### src/rtl/rr_grant_encoder.sv
// rr_grant_encoder: round-robin arbiter that collapses per-bank request pulses
// into a registered valid/ready stream of bank addresses, one grant per transfer.
// Requests are held as sticky pending flags until granted.
module rr_grant_encoder #(
    parameter int n = 32
) (
    input  logic                 clk,
    input  logic                 rst_n,
    input  logic [n-1:0]         req,
    output logic [$clog2(n)-1:0] o_addr,
    output logic                 o_valid,
    input  logic                 o_ready,
    output logic                 busy
);
    localparam int a = $clog2(n);

    logic [n-1:0] r_pending;
    logic [a-1:0] r_ptr;
    logic [a-1:0] r_addr;
    logic         r_valid;

    logic [n-1:0] w_eff;
    logic [n-1:0] w_mask;
    logic [n-1:0] w_pick_vec;
    logic [n-1:0] w_onehot;
    logic [a-1:0] w_grant;
    logic [a-1:0] w_ptr_nxt;
    logic         w_any;
    logic         w_load;

    assign w_eff  = r_pending | req;
    assign w_any  = |w_eff;
    assign w_load = !r_valid || o_ready;

    // Rotating priority: prefer requests at or above ptr, otherwise fall back
    // to the lowest set bit overall (the wrapped part of the scan).
    always_comb begin
        w_mask = '0;
        for (int i = 0; i < n; i++) begin
            w_mask[i] = (a'(i) >= r_ptr);
        end
        w_pick_vec = (|(w_eff & w_mask)) ? (w_eff & w_mask) : w_eff;
    end

    // Lowest-set-bit encoder over the chosen half, plus the matching one-hot.
    always_comb begin
        w_grant  = '0;
        w_onehot = '0;
        for (int i = n - 1; i >= 0; i--) begin
            if (w_pick_vec[i]) w_grant = a'(i);
        end
        for (int i = 0; i < n; i++) begin
            w_onehot[i] = w_any && (a'(i) == w_grant);
        end
        // Wrap modulo n, which differs from 2^a when n is not a power of two.
        w_ptr_nxt = (w_grant == a'(n - 1)) ? '0 : w_grant + 1'b1;
    end

    // Output register acts as a one-entry pipeline stage with bypassing ready;
    // new requests accumulate into pending while the output is stalled.
    always_ff @(posedge clk) begin
        if (!rst_n) begin
            r_pending <= '0;
            r_ptr     <= '0;
            r_addr    <= '0;
            r_valid   <= 1'b0;
        end else if (w_load) begin
            if (w_any) begin
                r_addr    <= w_grant;
                r_valid   <= 1'b1;
                r_ptr     <= w_ptr_nxt;
                // A same-cycle pulse on the granted bank is consumed here.
                r_pending <= w_eff & ~w_onehot;
            end else begin
                r_valid   <= 1'b0;
                r_pending <= '0;
            end
        end else begin
            r_pending <= w_eff;
        end
    end

    assign o_addr  = r_addr;
    assign o_valid = r_valid;
    assign busy    = (|r_pending) || r_valid;

endmodule

### config.mk
export PLATFORM = ihp-sg13g2
export DESIGN_NAME = rr_grant_encoder
export DESIGN_NICKNAME = d
export VERILOG_FILES = /design/src/rtl/rr_grant_encoder.sv
export SDC_FILE = /design/constraint.sdc
export NUM_CORES = 1
export LEC_CHECK = 0
export ABC_AREA = 1
export BUFFER_PORTS_ARGS = -buffer_cell sg13g2_buf_2
export CORE_ASPECT_RATIO = 1.4
export CORE_MARGIN = 25
export CORE_UTILIZATION = 40
export DETAILED_ROUTE_END_ITERATION = 7
export PLACE_DENSITY_LB_ADDON = 0.25
export SYNTH_ARGS = -nofsm -noshare
export SYNTH_HDL_FRONTEND = slang
export SYNTH_SLANG_ARGS = --single-unit
### constraint.sdc
create_clock -name clk -period 6.96 [get_ports clk]
set_clock_uncertainty 0.15 [all_clocks]
set_input_delay 0.348 -clock clk [delete_from_list [all_inputs] [get_ports clk]]
set_output_delay 0.348 -clock clk [all_outputs]
set_load 0.005 [all_outputs]
Word level (Yosys, flattened, before mapping)
Cells that the tools add are included.
{"block": "totals", "ff_bits": 43}
{"block": "op_classes", "n_eq_ne": 32, "addsub": 1, "n_bitwise": 4, "magnitude_cmp": 31, "reduce_logical": 40, "muxes": 37}
{"op": "$mux W5", "n": 33}
{"op": "$mux W32", "n": 3}
{"op": "$reduce_or A32 Y1", "n": 3}
{"op": "$eq A5 B5 Y1 const A", "n": 16}
{"op": "$ge A5 B5 Y1 const A", "n": 15}
{"op": "$and A32 B32 Y32", "n": 2}
{"op": "$eq A4 B5 Y1 const A", "n": 8}
{"op": "$ge A4 B5 Y1 const A", "n": 8}
{"op": "$logic_and A1 B1 Y1", "n": 32}
{"op": "$not A32 Y32", "n": 1}
{"op": "$or A32 B32 Y32", "n": 1}
{"op": "$eq A3 B5 Y1 const A", "n": 4}
{"op": "$ge A3 B5 Y1 const A", "n": 4}
{"op": "$eq A2 B5 Y1 const A", "n": 2}
{"op": "$ge A1 B5 Y1 const A", "n": 2}
{"op": "$ge A2 B5 Y1 const A", "n": 2}
{"op": "$add A5 B1 Y5 const B", "n": 1}
{"op": "$eq A1 B5 Y1 const A", "n": 1}
{"op": "$eq A5 B5 Y1 const B", "n": 1}
{"op": "$logic_not A5 Y1", "n": 1}
{"op": "$logic_or A1 B1 Y1", "n": 2}
{"op": "$reduce_and A2 Y1", "n": 1}
{"op": "$logic_not A1 Y1", "n": 1}
{"op": "$mux W1", "n": 1}

Depth between registers and ports, before layout
Gate-level depths: netlist of run 1.
{"block": "logic_depth", "word_depth": 42, "ltp_mapped": 47, "mapped_depth_nobuf": 45}

Least setup slack after synthesis of run 1
Ideal clock, no wire load.
{"block": "synth_path", "kind": "register -> register", "startpoint": "register r_ptr[4]", "endpoint": "register r_pending[31]", "setup_time_ns": 0.121, "stages_incl_launch_ff": 47, "slack_ns": 4.169, "t_arrival_ns": 2.520, "period_less_slack_ns": 2.791, "required_time_ns": 6.689, "path_cell_list": "dfrbpq_1 buf_16 nand2_2 buf_4 nor2_2 nand2_1 nand2_1 nand2_2 nor2_2 nand2_1 nor2_2 nand2_2 buf_8 nand2_2 nand2_2 nand2_2 nand2_2 nand2_2 (+11 left out) nand2_1 nand2_2 nand2_2 nand2_2 nand2_2 nand2_1 nand2_2 nand2_2 nand2_2 nand2_2 nand2_2 nand2_1 nand2_2 nand3_1 nor2_2 inv_1 o21ai_1 nor2_1"}
{"block": "synth_between", "elab_chain_len": 42, "elab_cells_between_ends": 72, "classes_between": "order compare (31); eq/ne (1); mux (35); bitwise (3); reduce/logical (2)"}
{"element": "from (decl)", "line": "18", "source": "logic [a-1:0] r_ptr;"}
{"element": "from (signal assigned)", "line": "71", "source": "r_ptr <= w_ptr_nxt;"}
{"element": "$ge A1 B5 Y1, or another cell as far along", "line": "40", "source": "w_mask[i] = (a'(i) >= r_ptr);"}
{"element": "$and A32 B32 Y32 *", "line": "42", "source": "w_pick_vec = (|(w_eff & w_mask)) ? (w_eff & w_mask) : w_eff;"}
{"element": "$reduce_or A32 Y1", "line": "42"}
{"element": "$mux W32 *", "line": "42"}
{"element": "$mux W5 (31 in a row)", "line": "50", "source": "if (w_pick_vec[i]) w_grant = a'(i);"}
{"element": "$mux W5 *", "line": "50"}
{"element": "$eq A5 B5 Y1 *", "line": "53", "source": "w_onehot[i] = w_any && (a'(i) == w_grant);"}
{"element": "$logic_and A1 B1 Y1 *", "line": "53"}
{"element": "$not A32 Y32 *", "line": "73", "source": "r_pending <= w_eff & ~w_onehot;"}
{"element": "$and A32 B32 Y32 *", "line": "73"}
{"element": "$mux W32 *", "line": "68", "source": "if (w_any) begin"}
{"element": "$mux W32 *", "line": "67", "source": "end else if (w_load) begin"}
{"element": "to (signal assigned)", "line": "73"}
{"element": "to (signal assigned)", "line": "79", "source": "r_pending <= w_eff;"}
{"element": "to (decl)", "line": "17", "source": "logic [n-1:0] r_pending;"}
Mark *: on every way between the ends. The rest lies on a longest branch, timed or not.
A chain may end at the register's enable or synchronous reset.

Final worst setup path of run 1
{"block": "layout_path", "startpoint": "register r_ptr[4]", "endpoint": "register r_pending[20]"}
Same word-level chain as after synthesis.

==> results of run 1 <==
## Yosys cell counts, types with 7 or more instances
library cell,n
nor2_2,7
dfrbpq_1,43
nor4_1,9
or2_1,9
nand3_1,23
nor3_1,21
nand2_2,36
nor2_1,85
nand4_1,7
inv_1,66
a21oi_1,33
o21ai_1,31
nand2_1,94
## through the flow
step / instances / hold slack, ps / power, mW / util (%) / cell area (µm²)
3_5_place_dp: 603 / 134 / 0.546 / 44.4 / 6670
6_report: 617 / 138 / 0.708 / 46.0 / 6910
4_1_cts: 617 / 142 / 0.710 / 46.0 / 6910
5_1_grt: 617 / 158 / 0.741 / 46.0 / 6910
2_1_floorplan: 562 / 123 / 0.506 / - / 6510
3_3_place_gp: 603 / 129 / 0.544 / 44.4 / 6670
## worst register-to-register path: cells and delay by family (launching register included)
family,cells,stage delay [ps]
buffers and inverters,4,570
DFF,1,230
and+or+nand+nor,41,2470
AOI/OAI and AO/OA,1,90
## routing by layer
layer	part of all wire, %	vias to the layer above	wire, µm	GRT usage [%]
Metal1	-	1842	-	-
Metal2	54	1565	8170	19.1
Metal3	38	160	5720	9.09
Metal4	8.9	0	1360	0.679
Metal5	0	-	0	0
## cell usage in the layout, fill, tap and decap left out, drive strengths merged, types with 6 or more instances in the layout
master  netlist  layout
nor2b         7       7
o21ai        31      31
nor3         22      22
inv          72      77
nor2         92      92
nand3        23      23
tiehi         1      43
a21oi        35      35
or2          10      10
a22oi         6       6
nand2       130     130
dfrbpq       43      43
nand4         7       7
buf          20      70
nor4          9       9
## flip-flops by register name, summed over array words and instances (netlist names)
register,cells
o_addr,5
o_valid,1
r_ptr,5
r_pending,32
## kinds of logic after synthesis
family | after synthesis | synth area share, %
compound gates | 76 | 11.7
buf+inv | 92 | 12.3
flops | 43 | 33.9
other cells | 1 | 0.117
simple gates | 308 | 41.9
## layout make-up
type	instances	area, µm²	area share, %
Inverter	72	403	5.83
Clock inverter	5	27.2	0.394
Tie cell	43	312	4.52
Timing Repair Buffer	61	517	7.49
Multi-Input combinational cell	384	3330	48.2
Clock buffer	9	212	3.07
Sequential cell	43	2110	30.5
## report_power, final
group	switching (mW)	internal (mW)	total [mW]
Sequential	0.0113	0.365	0.377
Clock	0.0652	0.0971	0.163
Combinational	0.118	0.0500	0.168
## worst min path at each step
stage | end | start | cells after the start
after floorplan | o_addr[3]$_SDFFE_PN0P_ | o_addr[3]$_SDFFE_PN0P_ | 2
after global placement | o_addr[3]$_SDFFE_PN0P_ | o_addr[3]$_SDFFE_PN0P_ | 2
after detailed placement | o_addr[3]$_SDFFE_PN0P_ | o_addr[3]$_SDFFE_PN0P_ | 2
after CTS | o_addr[3]$_SDFFE_PN0P_ | o_addr[3]$_SDFFE_PN0P_ | 2
after global routing | o_addr[3]$_SDFFE_PN0P_ | o_addr[3]$_SDFFE_PN0P_ | 2
final | o_addr[3]$_SDFFE_PN0P_ | o_addr[3]$_SDFFE_PN0P_ | 2
==> out/metrics.sh, run 1 <==
TIMING.FINAL.SETUP_VIOLATIONS=0
SYNTHDISTINCTLIBCELLS=32
IR_DROP_mV=2.23
DRC=0
NUMCTSBUFFERS=9
FULL_DIE_AREA_MM2=0.0306
HOLD_CLASS='reg -> reg'
SYNTH_WARNINGS=1
MAX_SLEW_MARGIN_PCT=84.9
CTS_SETUP_BUFFERS=0
NUM-FILL-CELLS=1007
NETLIST.AREA_LEADER.SHARE_PCT=33.9
DP_SLACK_PS=3420
WL_UM=15200
GLOBAL_ROUTE_WIRE_LENGTH_BEFORE_REPAIR_UM=23200
POWERDENSITY_mW_PER_MM2=102
STD_CELL_ROWS=38
REGTOREGENDPOINT='r_pending[20]$_SDFF_PN0_'
SYNTH_AREA_LEADER_CELL='dfrbpq_1'
FINAL.PERIOD_UTILIZATION_PCT=51.6
TIMING.FINAL.CRIT_PERIOD_PS=3590
PLACE.DETAILED.HPWL_UM=13400
YOSYS-TOP-CELLS-AREA='dfrbpq_1, nand2_1, nor2_1, nand2_2, inv_1'
FINISH.NET_COUNT=649
ANTENNA_CELLS_INSERTED=0
FINALSETUPTNS_PS=0
WORST_EP_REQUIRED_TIME_PS=6860
INITIAL_UTILIZATION_PCT=41.3
WIRELENGTH_PER_CELL_UM=24.7
POST_SYNTH_INST_COUNT=520
FIRST_ITER_VIOLATIONS=204
SYNTH-SEQ-CELLS=43
ANT_NETS=0
SETUP_WS_PS=3370
DRV_SLEW=0
TAP_CELLS=0
SETUP.WORST_PATH.CLASS='reg -> reg'
CTS.SINK_COUNT=43
TIGHTEST_SLEW_PS=378
SYN_AVG_CELL_AREA_UM2=11.9
SEQ_AREA_FRAC_SYNTH_PCT=33.9
GRT_PASS1_VIAS=3464
TIMING.MAX_CAP.VIOLATIONS=0
FLOORPLAN.DIE.HEIGHT_UM=197
COREAREA_MM2=0.0150
DRV_FANOUT=0
AREA_GROWTH_SYN_TO_LAYOUT_PCT=11.3
LAYOUT-DRIVE-GT1-SHARE_PCT=16.9
REGTOREGSETUPSLACK_PS=3370
CLOCK_TREE_FROM_TRITONCTS='done'
MAX-CLOCK-PATH-BUFFERS=2
SYNTH.CELL_AREA_MM2=0.00621
NUMPORTBUFFERS=41
WORST_SETUP_PATH_STARTPOINT='r_ptr[4]$_SDFFE_PN0P_'
CTS_HOLD_REPAIR.BUFFERS=0
R2R.WORST_PATH.CELLS=46
CPPEAKSTAGEDELAY_PS=230
PATH_COMMON_CELL='nand2_2'
TIMING.CRITICAL_PATH.FANOUT_MAX=8
CRIT_CELLS=46
CTS_ROOT_BUFFER='buf_8'
SYNTH-MAIN-FF-CELL='dfrbpq_1'
CTSRESIZECOUNT=0
GRT_ANTENNA_BEFORE_REPAIR=0
FINAL-HOLD-VIOLATION-COUNT=0
GLOBAL_ROUTE.OVERFLOW_TOTAL=0
TOTAL_ROUTING_USAGE_REPORTED_BY_GLOBAL_ROUTING_PCT=6.91
UNREPAIRED_SETUP_ENDPOINTS_AFTER_GLOBAL_ROUTING='no'
FINAL_ESTIMATED_ROUTING_CONGESTION_IN_GLOBAL_PLACEMENT=0.502
CRITICAL-PATH-SLOWEST-CELL='dfrbpq_1'
NUM_VIAS=3567
PATH_BUF_INV=4
WORSTSETUPENDPOINTTYPE='register'
IO-PIN-COUNT=42
R2R-START='r_ptr[4]$_SDFFE_PN0P_'
CP-ENDPOINT='r_pending[20]$_SDFF_PN0_'
PATH_CLK_SLEW_PS=30
LARGEST_NET_DEGREE_AT_THE_START_OF_GLOBAL_ROUTING=9
STARTPOINT_TYPE='register'
CRIT_ARRIVAL_PS=3500
LEAKAGE_nW=518
CTS.HTREE.LEVELS=3
CLK-INSERTION-DELAY-LATE_PS=170
POST_DRT_VIA_CELL_RATIO=5.78
CPLARGESTDELAYFAMILY='simple AND/OR/NAND/NOR gates'
RUN_STATUS='completed'
DRT_PRE_ANTENNA_ITERS=4
TIMING.FMAX_MHz=278
DIE_W_UM=155
(Power assumes the default switching activity.)
==> inputs of run 2 (changes only) <==
clock period = 3.75 ns   (was 6.96 ns; I/O delays follow)
==> run 2 against run 1 <==
Fmax up 3.5%; design area rose by 0.32%; highest routed layer unchanged; critical path type unchanged; clock power grew 90%; global-route usage rose by 0.13 points.
==> out/metrics.sh, run 2 (synthesis gave the netlist of run 1 again) <==
RUN_STATUS='completed'  # unchanged
MAX_SLEW_MARGIN_PCT=83.2  # was 84.9%
POWERDENSITY_mW_PER_MM2=191  # was 102 mW/mm²
CTS_SETUP_BUFFERS=0  # unchanged
UNREPAIRED_SETUP_ENDPOINTS_AFTER_GLOBAL_ROUTING='no'  # unchanged
MOSTFREQUENTLAYOUTCELL='nand2_1'  # unchanged
GLOBAL_ROUTE.OVERFLOW_TOTAL=0  # unchanged
TIMING.MAX_CAP.VIOLATIONS=0  # unchanged
COREAREA_MM2=0.0150  # unchanged
TIMING.FINAL.CRIT_PERIOD_PS=3470  # was 3590 ps
TOTAL_ROUTING_USAGE_REPORTED_BY_GLOBAL_ROUTING_PCT=7.05  # was 6.91%
FINAL.PERIOD_UTILIZATION_PCT=92.6  # was 51.6%
GLOBAL_ROUTE_WIRE_LENGTH_BEFORE_REPAIR_UM=23400  # was 23,200 µm
IO-PIN-COUNT=42  # unchanged
CPPEAKSTAGEDELAY_PS=270  # was 230 ps
NUM_VIAS=3663  # was 3,567
CTS_ROOT_BUFFER='buf_8'  # unchanged
LARGEST_REG_FLOPS=32  # unchanged
TIGHTEST_SLEW_PS=422  # was 378 ps
FINAL.HOLD.WORST_SLACK_PS=46.5  # was 138 ps
DRT_PRE_ANTENNA_ITERS=4  # unchanged
HOLD_CLASS='in -> reg'  # was reg -> reg
FIRST_ITER_VIOLATIONS=312  # was 204
TAP_CELLS=0  # unchanged
STARTPOINT_TYPE='register'  # unchanged
AREA_GROWTH_SYN_TO_LAYOUT_PCT=11.7  # was 11.3%
LARGEST_REGISTER='r_pending'  # unchanged
CRIT_ARRIVAL_PS=3380  # was 3500 ps
ANT_NETS=0  # unchanged
CLOCK_TREE_FROM_TRITONCTS='done'  # unchanged
STD_CELL_ROWS=38  # unchanged
FINAL-HOLD-VIOLATION-COUNT=0  # unchanged
USE_METAL2_PCT=20.0  # was 19.1%
NUMPORTBUFFERS=41  # unchanged
LAYOUT-DRIVE-GT1-SHARE_PCT=16.8  # was 16.9%
POST_DRT_VIA_CELL_RATIO=5.91  # was 5.78
DRV_SLEW=0  # unchanged
LAYOUT_COMMON_CELLS='nand2_1, nor2_1, inv_1, dfrbpq_1, tiehi'  # unchanged
LEAKAGE_nW=519  # was 518 nW
TIMING.FMAX_MHz=288  # was 278 MHz
WORST_SETUP_PATH_STARTPOINT='r_ptr[4]$_SDFFE_PN0P_'  # unchanged
LARGEST_NET_DEGREE_AT_THE_START_OF_GLOBAL_ROUTING=9  # unchanged
DRC=0  # unchanged
REGTOREGSETUPSLACK_PS=280  # was 3370 ps
CTS.HTREE.LEVELS=3  # unchanged
R2R-START='r_ptr[4]$_SDFFE_PN0P_'  # unchanged
WORSTSETUPENDPOINTTYPE='register'  # unchanged
DIE_W_UM=155  # unchanged
GRT_PASS1_VIAS=3409  # was 3,464
COMBINED_FLIP_FLOP_AND_LATCH_CELL_AREA_MM2=0.00211  # unchanged
FIN_UTIL_PCT=46.1  # was 46.0%
FINAL_ESTIMATED_ROUTING_CONGESTION_IN_GLOBAL_PLACEMENT=0.500  # was 0.502
TIMING.CRITICAL_PATH.FANOUT_MAX=8  # unchanged
DRV_FANOUT=0  # unchanged
FULL_DIE_AREA_MM2=0.0306  # unchanged
CPLARGESTDELAYFAMILY='simple AND/OR/NAND/NOR gates'  # unchanged
NUMCTSBUFFERS=9  # unchanged
GLOBAL_ROUTE.USAGE.METAL4_PCT=0.148  # was 0.679%
PATH_BUF_INV=9  # was 4
WL_UM=15400  # was 15,200 µm
SETUP_WS_PS=276  # was 3370 ps
FLOORPLAN.DIE.HEIGHT_UM=197  # unchanged
MAX-CLOCK-PATH-BUFFERS=2  # unchanged
SETUP.WORST_PATH.CLASS='reg -> reg'  # unchanged
IR_DROP_mV=1.99  # was 2.23 mV
INITIAL_UTILIZATION_PCT=41.3  # unchanged
CTS.SINK_COUNT=43  # unchanged
WIRELENGTH_PER_CELL_UM=24.9  # was 24.7 µm
WL_METAL4_UM=1320  # was 1360 µm
GLOBALROUTE.BUSIESTLAYER='Metal2'  # unchanged
FOOTPRINT_OF_THE_MULTI_INPUT_GATES_MM2=0.00333  # unchanged
GRT_ANTENNA_BEFORE_REPAIR=0  # unchanged
TIMING.FINAL.SETUP_VIOLATIONS=0  # unchanged
CTSRESIZECOUNT=0  # unchanged
ROUTEDLENGTHMETAL2_UM=8340  # was 8170 µm
ANTENNA_CELLS_INSERTED=0  # unchanged
PLACE.DETAILED.HPWL_UM=13300  # was 13,400 µm
WL_METAL3_UM=5760  # was 5720 µm
HOLDCRITSTARTPOINT='rst_n'  # was o_addr[3]$_SDFFE_PN0P_
FINISH.NET_COUNT=652  # was 649
WORST_EP_REQUIRED_TIME_PS=3650  # was 6860 ps
PATH_CLK_SLEW_PS=30  # about the same
GRT_USE_METAL3_PCT=9.26  # was 9.09%
CRITICAL-PATH-SLOWEST-CELL='dfrbpq_1'  # unchanged
CLK-INSERTION-DELAY-LATE_PS=190  # was 170 ps
FINALSETUPTNS_PS=0  # unchanged
CTS_HOLD_REPAIR.BUFFERS=0  # unchanged
DP_SLACK_PS=355  # was 3420 ps
NUM-FILL-CELLS=991  # was 1,007
==> run 2: changes by cell type in the layout (fill, tap and decap cells not counted), sizes merged <==
cell / before / now
buf: 70 / 73
==> run 2: worst register-to-register path: stages (launching register included) <==
cell and delay [ps]:
dfrbpq_1 270, nand2_2 100, buf_1 170, nor2_2 100, nand2_1 60, nand2_1 90, nand2_2 60, nor2_2 50
nand2_1 80, nor2_2 80, nand2_2 100, inv_2 80, buf_1 130, buf_1 180, buf_1 200, a21oi_1 150
nor2b_1 120, nor2b_1 90, nand2_1 60, inv_1 50, a21oi_1 230, inv_1 90, nor2_1 100, inv_1 140
nor2_2 90, inv_1 80, o21ai_1 170, nor2_1 80
==> run 2: path summary, 6_finish.rpt <==
| check | depth (start not counted) | end |
|---|---|---|
| worst max-delay path | 27 | r_ptr[4]$_SDFFE_PN0P_ |
| worst min-delay path | 3 | r_ptr[0]$_SDFFE_PN0P_ |
| worst max register to register | 27 | r_ptr[4]$_SDFFE_PN0P_ |
| worst min register to register | 2 | o_addr[3]$_SDFFE_PN0P_ |
==> run 2: metal layers <==
layer,vias up,part of all wire [%]
Metal4,0,8.5
Metal2,1642,54
Metal5,-,0
Metal3,180,37
Metal1,1841,-
==> run 2: report_power, final <==
part	switching (mW)	internal (mW)
combinational	0.218	0.0947
clock	0.128	0.180
sequential	0.0237	0.678
==> run 2: final cells by class <==
cell class	count	share of cell area, %
multi-input combinational	384	48.0
tie	43	4.50
sequential	43	30.4
timing repair buffer	64	7.78
clock buffer	9	3.06
clock inverter	5	0.393
inverter	72	5.81
==> run 2: through the flow <==
stage               instance area [µm²]  power, mW  std cells
global route                       6930       1.38        620
detailed placement                 6690       1.01        606
global placement                   6690       1.01        606
finish                             6930       1.32        620
CTS                                6930       1.32        620
floorplan                          6510      0.939        562
